File: src/rtl/bound_flash_param.sv
// Bouncing LED-bar sequencer: one flick runs a fixed fill/drain pattern on a thermometer-coded bar.
// Optional BOUND_FLASH_LOOP_EN makes the pattern repeat until reset instead of returning to idle.
//
// state  | meaning
// IDLE   | bar dark, waiting for a start flick
// UP_TOP | fill to full; flick on a mark step kicks back
// DN_LO  | drain to the low mark
// UP_HI  | fill to the high mark
// DN_0   | drain to empty
// UP_LO  | fill to the low mark
// DN_END | final drain to empty
// KICK   | kickback drain to empty, then refill
module bound_flash_param #(
    parameter int N_LED    = 16,
    parameter int MARK_LO  = 5,
    parameter int MARK_HI  = 10,
    parameter int TICK_DIV = 1,
    parameter int LW       = $clog2(N_LED + 1)
) (
    input  logic             clk,
    input  logic             reset,
    input  logic             flick,
    output logic [3:0]       out_state,
    output logic [N_LED-1:0] out,
    output logic [LW-1:0]    level,
    output logic             busy
);

    localparam int TW = (TICK_DIV > 1) ? $clog2(TICK_DIV) : 1;
    localparam logic [TW-1:0] TC_LAST = TW'(TICK_DIV - 1);
    localparam logic [LW-1:0] L_TOP   = LW'(N_LED);
    localparam logic [LW-1:0] L_LO    = LW'(MARK_LO);
    localparam logic [LW-1:0] L_HI    = LW'(MARK_HI);
    localparam logic [LW-1:0] L_ZERO  = '0;
    localparam logic [LW-1:0] L_ONE   = LW'(1);

    typedef enum logic [3:0] {
        IDLE   = 4'd0,
        UP_TOP = 4'd1,
        DN_LO  = 4'd2,
        UP_HI  = 4'd3,
        DN_0   = 4'd4,
        UP_LO  = 4'd5,
        DN_END = 4'd6,
        KICK   = 4'd7
    } state_t;

    state_t           state, state_nx;
    logic [LW-1:0]    level_nx, lvl_up, lvl_dn;
    logic [TW-1:0]    tcnt, tcnt_nx;
    logic [N_LED-1:0] out_nx;
    logic             step;

    always_ff @(posedge clk) begin
        if (reset) begin
            state <= IDLE;
            level <= '0;
            tcnt  <= '0;
            out   <= '0;
            busy  <= 1'b0;
        end else begin
            state <= state_nx;
            level <= level_nx;
            tcnt  <= tcnt_nx;
            out   <= out_nx;
            busy  <= (state_nx != IDLE);
        end
    end

    assign out_state = state;

    always_comb begin
        state_nx = state;
        level_nx = level;
        lvl_up   = level + L_ONE;
        lvl_dn   = level - L_ONE;
        step     = (tcnt == TC_LAST);
        tcnt_nx  = step ? '0 : tcnt + TW'(1);

        case (state)
            IDLE: begin
                tcnt_nx  = '0;
                level_nx = '0;
                if (flick) state_nx = UP_TOP;
            end
            UP_TOP: if (step) begin
                // Kickback replaces the increment on the mark step.
                if (flick && (level == L_LO || level == L_HI)) begin
                    state_nx = KICK;
                    level_nx = lvl_dn;
                end else begin
                    level_nx = lvl_up;
                    if (lvl_up == L_TOP) state_nx = DN_LO;
                end
            end
            DN_LO: if (step) begin
                level_nx = lvl_dn;
                if (lvl_dn == L_LO) state_nx = UP_HI;
            end
            UP_HI: if (step) begin
                level_nx = lvl_up;
                if (lvl_up == L_HI) state_nx = DN_0;
            end
            DN_0: if (step) begin
                level_nx = lvl_dn;
                if (lvl_dn == L_ZERO) state_nx = UP_LO;
            end
            UP_LO: if (step) begin
                level_nx = lvl_up;
                if (lvl_up == L_LO) state_nx = DN_END;
            end
            DN_END: if (step) begin
                level_nx = lvl_dn;
`ifdef BOUND_FLASH_LOOP_EN
                if (lvl_dn == L_ZERO) state_nx = UP_TOP;
`else
                if (lvl_dn == L_ZERO) state_nx = IDLE;
`endif
            end
            KICK: if (step) begin
                // A kick from level 1 lands on 0 already; just resume filling.
                if (level == L_ZERO) begin
                    state_nx = UP_TOP;
                end else begin
                    level_nx = lvl_dn;
                    if (lvl_dn == L_ZERO) state_nx = UP_TOP;
                end
            end
            default: begin
                state_nx = IDLE;
                level_nx = '0;
                tcnt_nx  = '0;
            end
        endcase

        out_nx = '0;
        for (int i = 0; i < N_LED; i++) out_nx[i] = (i < int'(level_nx));
    end

endmodule

File: config.mk
export PLATFORM = ihp-sg13g2
export DESIGN_NAME = bound_flash_param
export DESIGN_NICKNAME = d
export VERILOG_FILES = /design/src/rtl/bound_flash_param.sv
export SDC_FILE = /design/constraint.sdc
export NUM_CORES = 1
export LEC_CHECK = 0
export BUFFER_PORTS_ARGS = -buffer_cell sg13g2_buf_2
export CORE_AREA = 30 30 109 112
export DETAILED_ROUTE_END_ITERATION = 12
export DIE_AREA = 0 0 139 142
export PLACE_DENSITY_LB_ADDON = 0.25
export SYNTH_ARGS = -nofsm -noshare
export SYNTH_HDL_FRONTEND = slang
export SYNTH_SLANG_ARGS = --single-unit
File: constraint.sdc
create_clock -name clk -period 1.3 [get_ports clk]
set_input_delay 0 -clock clk [delete_from_list [all_inputs] [get_ports clk]]
set_output_delay 0 -clock clk [all_outputs]
set_load 0.01 [all_outputs]
==> results of run 1 <==
## critical path, delay by kind of cell, from the launching register on
kind | cells | cell delay (ns)
AO/OA/AOI/OAI | 2 | 0.45
flip-flops | 1 | 0.24
buffers and inverters | 2 | 0.15
AND/OR/NAND/NOR | 3 | 0.36
## synth_stat cells, drive strengths merged
library cell  instances
or4                   1
dfrbpq               25
nand2b                2
tiehi                 1
xor2                  1
nor3                  8
a22oi                 4
nor2                 11
nand3                 7
and2                 10
nand4                 3
a221oi                6
a21oi                23
buf                  13
nor2b                 6
nand2                 6
a21o                  4
or3                   5
or2                  10
o21ai                 9
inv                   9
nor4                  2
tielo                 1
and4                  1
xnor2                 1
and3                  3
nand3b                1
## routing by layer
metal | vias up | GRT usage [%] | share of wire (%)
Metal1 | 795 | - | -
Metal5 | - | 0 | 0
Metal4 | 0 | 0 | 2.7
Metal2 | 646 | 10.6 | 57
Metal3 | 30 | 6.01 | 41
## path summary, 6_finish.rpt
check                          start                       to  slack [ns]  cells after the start
max reg2reg      level[2]$_SDFF_PP0_        out[5]$_SDFF_PP0_      -0.003                      7
max              level[2]$_SDFF_PP0_        out[5]$_SDFF_PP0_      -0.003                      7
min                            flick  out_state[1]$_SDFF_PP0_        0.29                      6
min reg2reg  out_state[0]$_SDFF_PP0_        out[7]$_SDFF_PP0_        0.53                      3
## sequential cells by signal (all words and copies together), names as in the netlist
register	flops
busy	1
out_state	3
out	16
level	4
tcnt	1
## timing repair
item | 4_1_cts | 5_1_grt
hold buffers | 1 | 0
resized for setup | 3 | 24
pin swaps | 3 | 12
setup buffers | 2 | 12
setup endpoints to repair | 8 | 16
hold endpoints to repair | 2 | 0
## kinds of logic (layout without fill, tap and decap cells)
logic type	count (synthesis)	in the layout	share of synthesized area, %
DFF	25	25	45.0
and+or+nand+nor	76	76	26.9
AOI/OAI and AO/OA	46	46	17.6
other	2	27	0.534
xor gates and xnor gates	2	2	1.07
buffers and inverters	22	97	8.87
## through the flow
stage                     hold WS (ns)  setup WS (ns)  instance area [um2]  utilization [%]  std cells
after detailed placement         0.155        -0.0292                 3280             52.6        250
after CTS                        0.234        0.00227                 3410             54.6        261
final                            0.292       -0.00274                 3580             57.3        273
after global placement           0.153       -0.00734                 3280             52.6        250
after floorplan                  0.147      -0.000183                 2920                -        198
after global routing             0.312        -0.0814                 3580             57.3        273
## cell type report
type	count	area, um2
multi-input cells	124	1280
fillers	373	2670
repair buffers	80	717
tie cells	27	196
clock inverters	3	16.3
clock buffers	5	72.6
inverters	9	54.4
flip-flops and latches	25	1240
## power by group
part	switching, mW	internal, mW
logic	0.0654	0.0490
registers	0.00928	1.05
clock network	0.158	0.149
==> flow_summary_export.csv, run 1 <==
group,metric,value,unit
synthesis,synthTopCellsByArea,"dfrbpq_1 45%, a21oi_1 7.3%, buf_8 3.5%, and2_1 3.3%, a221oi_1 3.2%",
status,violations,"setup timing",
final_layout,syn_to_final_growth,31.6,%
worst_setup_path,start_kind,"flop",
synthesis,yosysUniqueCellTypes,37,
clock_tree,cts_buffers,5,
die,io-pin-count,29,
drt,vias_per_cell,5.39,
final_layout,layout.cells.most_common,"buf_2",
clock_tree,clk_path_buf_depth,2,
worst_setup_path,path_max_fanout,8,
global_route,grtUsageTotal,4.02,%
sta,relSlewSlack,90.4,%
drt,first_pass_iters,4,
global_route,antenna_found_initial,0,
sta,finalCriticalPeriod,1.30,ns
die,start_util,43.5,%
sta,hold_viol,0,
sta,report.final.slew_viol_count,0,
sta,finalCritPeriodShare,100,%
synthesis,seq_area_frac_synth,45.0,%
die,fp.dieH,142,um
worst_setup_path,critPathMaxStageDelay,0.25,ns
die,dieArea,19700,um2
synthesis,yosys_warnings,1,
synthesis,synth_area_per_cell,15.7,um2
power,vdd_drop_max,0.00292,V
placed_design,io_buffers,27,
die,taps,0,
synthesis,synthCells,173,
drt,via_count,1471,
sta,fmax,768,MHz
drt,routedWlPerCell,22.1,um
global_route,grt_max_degree,9,
worst_setup_path,cp_cell_sequence,"buf_2, and3_2, nand2_1, a221oi_1, a21o_2, inv_4, or2_2",
die,core_area,6250,um2
drt,ant_nets,0,
final_layout,n_antenna_cell,0,
clock_tree,clkLatencyLatePin,0.19,ns
power,p_leak,180,nW
worst_setup_path,crit_path_end_kind,"flop",
clock_tree,cts_sinks,25,
global_route,grt_overflow,0,
synthesis,synth.top_cell.area_share,45.0,%
sta,worst_pin_slew,0.240,ns
synthesis,synth.cell_area,2720,um2
global_route,grt_pass1_wl,8.92,mm
die,rows,21,
clock_tree,ctsRootBufferMaster,"buf_4",
drt,metal3WireLength,2.44,mm
sta,skew,0.00215,ns
synthesis,ys_ff_latch,25,
global_route,first_global_vias,1420,
status,status,"finished, violations left",
sta,rsz0062_at_grt,"yes",
drt,drt_wl_total,6.02,mm
final_layout,drive_gt1_share,28.9,%
power,total_power,1.48,mW
placed_design,routabilityCongestion,0.501,
worst_setup_path,crit_type,"flop to flop",
worst_setup_path,critPathRequiredTime,1.38,ns
sta,worst_slack,-0.00274,ns
final_layout,final_nets,275,
drt,metal2Wirelength,3.42,mm
run,maxCapViolCount,0,
sta,setup-violations-final,3,
drt,drc,0,
sta,setup_tns,-0.00634,ns
worst_setup_path,crit_slowest_cell,"a221oi_1",
synthesis,yosys.area.top_type,"dfrbpq_1",
power,power_density,415,nW/um2
placed_design,dp_hpwl,4.65,mm
drt,dr_wl_metal4,165,um
final_layout,layout_common_cells,"40 x buf_2, 34 x buf_1, 25 x tiehi",
clock_tree,tritoncts,"done",
sta,drv_fanout,0,
die,die_w,139,um
clock_tree,cts_max_level,2,
clock_tree,clk_pin_slew,0.05,ns
drt,drt_iter0_markers,84,
hold_path,hold_path_class,"primary input to flop",
worst_setup_path,critical_path_arrival,1.38,ns
Power figures use the tool's default switching activity.
==> run 2, diff against run 1 <==
--- a/config.mk
+++ b/config.mk
@@ -6,10 +6,13 @@
 export NUM_CORES = 1
 export LEC_CHECK = 0
 export BUFFER_PORTS_ARGS = -buffer_cell sg13g2_buf_2
-export CORE_AREA = 30 30 109 112
+export CELL_PAD_IN_SITES_DETAIL_PLACEMENT = 2
+export CELL_PAD_IN_SITES_GLOBAL_PLACEMENT = 2
+export CORE_AREA = 30 30 122 125
 export DETAILED_ROUTE_END_ITERATION = 12
-export DIE_AREA = 0 0 139 142
+export DIE_AREA = 0 0 152 155
 export PLACE_DENSITY_LB_ADDON = 0.25
+export SKIP_CTS_REPAIR_TIMING = 1
 export SYNTH_ARGS = -nofsm -noshare
 export SYNTH_HDL_FRONTEND = slang
 export SYNTH_SLANG_ARGS = --single-unit
==> run 2 against run 1 <==
Compared with the run above:
- the run still ends with setup timing unresolved
- total power increased by 1.8%
- design area increased by 4.3%
- wire length increased by 34%
- core utilization decreased by 14 points
- critical path depth unchanged
- register-to-register slack got worse by 0.08 ns
- combinational power increased by 7%
- clock-buffer cell count unchanged
- sequential power about the same
- clock skew increased by 0.0016 ns
- fmax decreased by 6.1%
- critical endpoint is now out[10]$_SDFF_PP0_
==> flow_summary_export.csv, run 2 (synthesized netlist as in run 1, its figures left out) <==
group,metric,value,unit
sta,hold_viol,0,
final_layout,final_nets,293,
final_layout,post-route-util,43.1,%
sta,setup-violations-final,14,
global_route,grtUsageTotal,4.39,%
sta,rsz0062_at_grt,"yes",
die,start_util,31.4,%
die,rows,25,
drt,first_pass_iters,4,
power,seqPwrFrac,70.4,%
worst_setup_path,cp_cell_sequence,"nor2b_1, a22oi_1, or4_1, a221oi_1, buf_4, or2_1, a21oi_1",
placed_design,io_buffers,27,
final_layout,drive_gt1_share,28.5,%
die,fp.dieH,155,um
worst_setup_path,critPathRequiredTime,1.37,ns
final_layout,syn_to_final_growth,37.2,%
final_layout,layout.cells.most_common,"buf_1",
worst_setup_path,critPathMaxStageDelay,0.25,ns
placed_design,place_area,3380,um2
power,vdd_drop_max,0.00525,V
power,p_comb_share,8.1,%
worst_setup_path,path_depth,7,
die,io-pin-count,29,
power,power_density,405,nW/um2
power,p_leak,316,nW
final_layout,top_register,"out",
sta,worst_slack,-0.0868,ns
sta,worst_pin_slew,0.209,ns
status,status,"finished, violations left",
drt,drt_wl_total,8.05,mm
placed_design,routabilityCongestion,0.481,
worst_setup_path,crit_type,"flop to flop",
clock_tree,clk_path_buf_depth,2,
worst_setup_path,rr_endpoint,"out[10]$_SDFF_PP0_",
worst_setup_path,cp_top_family,"simple AND/OR/NAND/NOR gates",
worst_setup_path,crit_end,"out[10]$_SDFF_PP0_",
clock_tree,cts_max_level,2,
die,dieArea,23600,um2
worst_setup_path,start_kind,"flop",
drt,dr_wl_metal4,143,um
worst_setup_path,rr_startpoint,"level[2]$_SDFF_PP0_",
die,taps,0,
sta,finalCriticalPeriod,1.39,ns
clock_tree,tritoncts,"done",
power,p_clk_share,21.6,%
worst_setup_path,worst-r2r-setup-slack,-0.09,ns
final_layout,largest_reg_flops,16,
final_layout,layout_common_cells,"59 x buf_1, 34 x buf_2, 25 x tiehi",
sta,report.final.slew_viol_count,0,
power,internal-power,1.25,mW
sta,skew,0.00378,ns
clock_tree,cts_buffers,5,
power,p_sw,0.261,mW
clock_tree,clk_pin_slew,0.05,ns
drt,drt_iter0_markers,131,
worst_setup_path,crit_path_end_kind,"flop",
drt,via_count,1629,
sta,holdWs,0.0629,ns
power,p_sw_share,17.3,%
worst_setup_path,critPathLaunch,"level[2]$_SDFF_PP0_",
die,die_w,152,um
global_route,grt_max_degree,9,
worst_setup_path,crit_slowest_cell,"dfrbpq_2",
worst_setup_path,critical_path_arrival,1.46,ns
clock_tree,cts_sinks,25,
power,total_power,1.51,mW
worst_setup_path,path_max_fanout,8,
drt,vias_per_cell,5.60,
run,maxCapViolCount,0,
global_route,first_global_vias,1666,
drt,routedWlPerCell,27.7,um
clock_tree,ctsRootBufferMaster,"buf_4",
global_route,antenna_found_initial,0,
placed_design,dp_hpwl,6.44,mm
worst_setup_path,r2r_cells,7,
sta,relSlewSlack,91.7,%
drt,metal3WireLength,2.88,mm
die,core_area,8660,um2
sta,fmax,721,MHz
final_layout,n_antenna_cell,0,
placed_design,dp_slack,-0.115,ns
global_route,grt_overflow,0,
worst_setup_path,crit_buf_inv,1,
sta,drv_fanout,0,
global_route,grt_pass1_wl,11.7,mm
drt,metal2Wirelength,5.02,mm
status,violations,"setup timing",
drt,drc,0,
final_layout,post-route-cell-area,3730,um2
clock_tree,clkLatencyLatePin,0.20,ns
sta,finalCritPeriodShare,107,%
hold_path,hold_path_class,"primary input to flop",
drt,ant_nets,0,
-- run 2: power groups by stage --
stage          Clock, mW  Sequential [mW]  Combinational, mW
2_1_floorplan          0             1.07             0.0703
3_5_place_dp           0             1.08              0.110
3_3_place_gp           0             1.07              0.104
5_1_grt            0.359             1.06              0.135
4_1_cts            0.332             1.06              0.110
6_report           0.326             1.06              0.122
-- run 2: per-layer routing --
metal	GRT usage [%]	up-vias	part of all wire [%]
Metal4	0	0	1.8
Metal5	0	-	0
Metal2	13.0	771	62
Metal3	5.52	24	36
Metal1	-	834	-
-- run 2: area by class of cell --
class,count,area (um2)
repair buffers,98,827
clock buffers,5,72.6
flip-flops and latches,25,1240
tie cells,27,196
multi-input cells,124,1320
fillers,614,4930
inverters,9,56.2
clock inverters,3,16.3
-- run 2: worst min-delay path by stage --
stage                               start                 endpoint  slack (ns)  depth (start not counted)
after floorplan                     reset  out_state[1]$_SDFF_PP0_        0.15                          2
after CTS                           reset        out[7]$_SDFF_PP0_        0.09                          4
after global placement    busy$_SDFF_PP0_                     busy        0.23                          1
final                               reset       out[15]$_SDFF_PP0_        0.06                          3
after global routing                reset       out[15]$_SDFF_PP0_        0.07                          3
after detailed placement  busy$_SDFF_PP0_                     busy        0.23                          1
-- run 2: tightest hold or removal path, stage by stage --
cell and delay, ns:
buf_2 0.07, or2_2 0.12, inv_2 0.03
-- run 2: through the flow --
step | instances | setup TNS, ns
3_3_place_gp | 264 | -0.111
3_5_place_dp | 264 | -1.19
4_1_cts | 272 | -1.43
2_1_floorplan | 198 | -0.000351
5_1_grt | 291 | -2.07
6_report | 291 | -0.817
==> run 3, diff against run 2 <==
--- a/config.mk
+++ b/config.mk
@@ -8,9 +8,9 @@
 export BUFFER_PORTS_ARGS = -buffer_cell sg13g2_buf_2
 export CELL_PAD_IN_SITES_DETAIL_PLACEMENT = 2
 export CELL_PAD_IN_SITES_GLOBAL_PLACEMENT = 2
-export CORE_AREA = 30 30 122 125
+export CORE_AREA = 20 20 112 115
 export DETAILED_ROUTE_END_ITERATION = 12
-export DIE_AREA = 0 0 152 155
+export DIE_AREA = 0 0 132 135
 export PLACE_DENSITY_LB_ADDON = 0.25
 export SKIP_CTS_REPAIR_TIMING = 1
 export SYNTH_ARGS = -nofsm -noshare
==> run 3 against run 2 <==
Compared with the run above:
- the run still ends with setup timing unresolved
- wire length shrank 2.6%
- fmax grew 0.89%
- worst hold slack improved by 0.25 ns
- sequential power is essentially flat
- non-clock buffer count decreased by 8
- sequential cell count unchanged
- critical path depth increased by 2
- largest power group unchanged
==> flow_summary_export.csv, run 3 (synthesized netlist as in run 1, its figures left out) <==
group,metric,value,unit
status,status,"finished, violations left",
status,violations,"setup timing",
power,total_power,1.51,mW
global_route,antenna_found_initial,0,
placed_design,routabilityCongestion,0.489,
worst_setup_path,critPathMaxStageDelay,0.24,ns
die,dieArea,17800,um2
worst_setup_path,start_kind,"flop",
clock_tree,tritoncts,"done",
sta,finalCritPeriodShare,106,%
die,io-pin-count,29,
worst_setup_path,path_max_fanout,8,
drt,ant_nets,0,
final_layout,n_antenna_cell,0,
final_layout,layout_common_cells,"43 x buf_1, 35 x buf_2, 25 x tiehi",
sta,relSlewSlack,92.0,%
global_route,grtUsageTotal,5.53,%
placed_design,dpl.cell_count,257,
power,p_leak,297,nW
hold_path,holdPathStages,6,
drt,first_pass_iters,4,
sta,setup_tns,-0.807,ns
final_layout,largest_reg_flops,16,
die,die_w,132,um
sta,worst_slack,-0.0745,ns
global_route,grt_max_degree,9,
die,start_util,32.7,%
final_layout,top_register,"out",
sta,finalCriticalPeriod,1.37,ns
final_layout,final_nets,285,
power,vdd_drop_max,0.00248,V
final_layout,syn_to_final_growth,38.9,%
run,maxCapViolCount,0,
clock_tree,cts_buffers,5,
clock_tree,ctsRootBufferMaster,"buf_4",
die,taps,0,
power,power_density,401,nW/um2
sta,drv_fanout,0,
die,fp.dieH,135,um
final_layout,post-route-cell-area,3780,um2
drt,routedWlPerCell,27.7,um
placed_design,io_buffers,27,
sta,setup-violations-final,15,
clock_tree,clkLatencyLatePin,0.19,ns
final_layout,stdcell_count,283,
final_layout,post-route-util,45.4,%
die,core_area,8320,um2
final_layout,fillers,576,
worst_setup_path,r2r_cells,9,
sta,hold_viol,0,
sta,rsz0062_at_grt,"yes",
drt,vias_per_cell,5.69,
placed_design,dp_hpwl,5.88,mm
global_route,first_global_vias,1604,
sta,report.final.slew_viol_count,0,
sta,fmax,728,MHz
sta,skew,0.00695,ns
drt,drt_iter0_markers,95,
drt,drt_wl_total,7.84,mm
clock_tree,cts_max_level,2,
clock_tree,cts_sinks,25,
global_route,grt_pass1_wl,11.0,mm
clock_tree,clk_pin_slew,0.05,ns
sta,holdWs,0.315,ns
global_route,grt_overflow,0,
worst_setup_path,cp_cell_sequence,"buf_1, nor3_2, buf_1, nand3b_1, a21oi_1, a21oi_2, a21o_2, buf_8, a21oi_2",
hold_path,hold_path_class,"primary input to flop",
final_layout,drive_gt1_share,31.4,%
die,rows,24,
final_layout,layout.cells.most_common,"buf_1",
worst_setup_path,critical_path_arrival,1.45,ns
worst_setup_path,critPathRequiredTime,1.37,ns
worst_setup_path,crit_path_end_kind,"flop",
placed_design,dp_slack,-0.156,ns
drt,drc,0,
worst_setup_path,crit_type,"flop to flop",
worst_setup_path,crit_slowest_cell,"dfrbpq_2",
clock_tree,clk_path_buf_depth,2,
sta,worst_pin_slew,0.202,ns
placed_design,place_area,3360,um2
drt,via_count,1610,
run 3: cell types whose count changed in the layout (fill, tap and decap cells not counted), moves of 2 or more:
cell      change
nor2b_2       +2
dfrbpq_1      +2
nor2b_1       -2
buf_1        -16
buf_8         +5
dfrbpq_2      -2
run 3: final cells by class:
class / count / area, um2 / share of cell area [%]
multi-input cells: 124 / 1330 / 35.3
repair buffers: 90 / 869 / 23.0
inverters: 9 / 54.4 / 1.44
tie cells: 27 / 196 / 5.19
flip-flops and latches: 25 / 1240 / 32.7
clock inverters: 3 / 16.3 / 0.432
clock buffers: 5 / 72.6 / 1.92
run 3: layer usage:
metal	GRT usage (%)	up-vias	routed length, um
Metal1	-	818	-
Metal2	16.6	766	4960
Metal3	6.94	26	2740
Metal4	0	0	141
Metal5	0	-	0
run 3: worst max-delay path, delay by kind of cell (launching register included):
kind	cells	cell delay, ns
compound gates	4	0.42
buf+inv	3	0.34
simple gates	2	0.25
flops	1	0.24
run 3: path summary, 6_finish.rpt:
path	from	endpoint	slack, ns
worst max-delay path	level[2]$_SDFF_PP0_	out[10]$_SDFF_PP0_	-0.07
worst min-delay path	flick	busy$_SDFF_PP0_	0.32
worst max register to register	level[2]$_SDFF_PP0_	out[10]$_SDFF_PP0_	-0.07
worst min register to register	out_state[2]$_SDFF_PP0_	out_state[1]$_SDFF_PP0_	0.54
run 3: where the power goes:
part / internal [mW] / switching (mW) / total [mW]
Combinational: 0.0579 / 0.0790 / 0.137
Sequential: 1.05 / 0.00669 / 1.06
Clock: 0.149 / 0.170 / 0.319
Total: 1.26 / 0.256 / 1.51
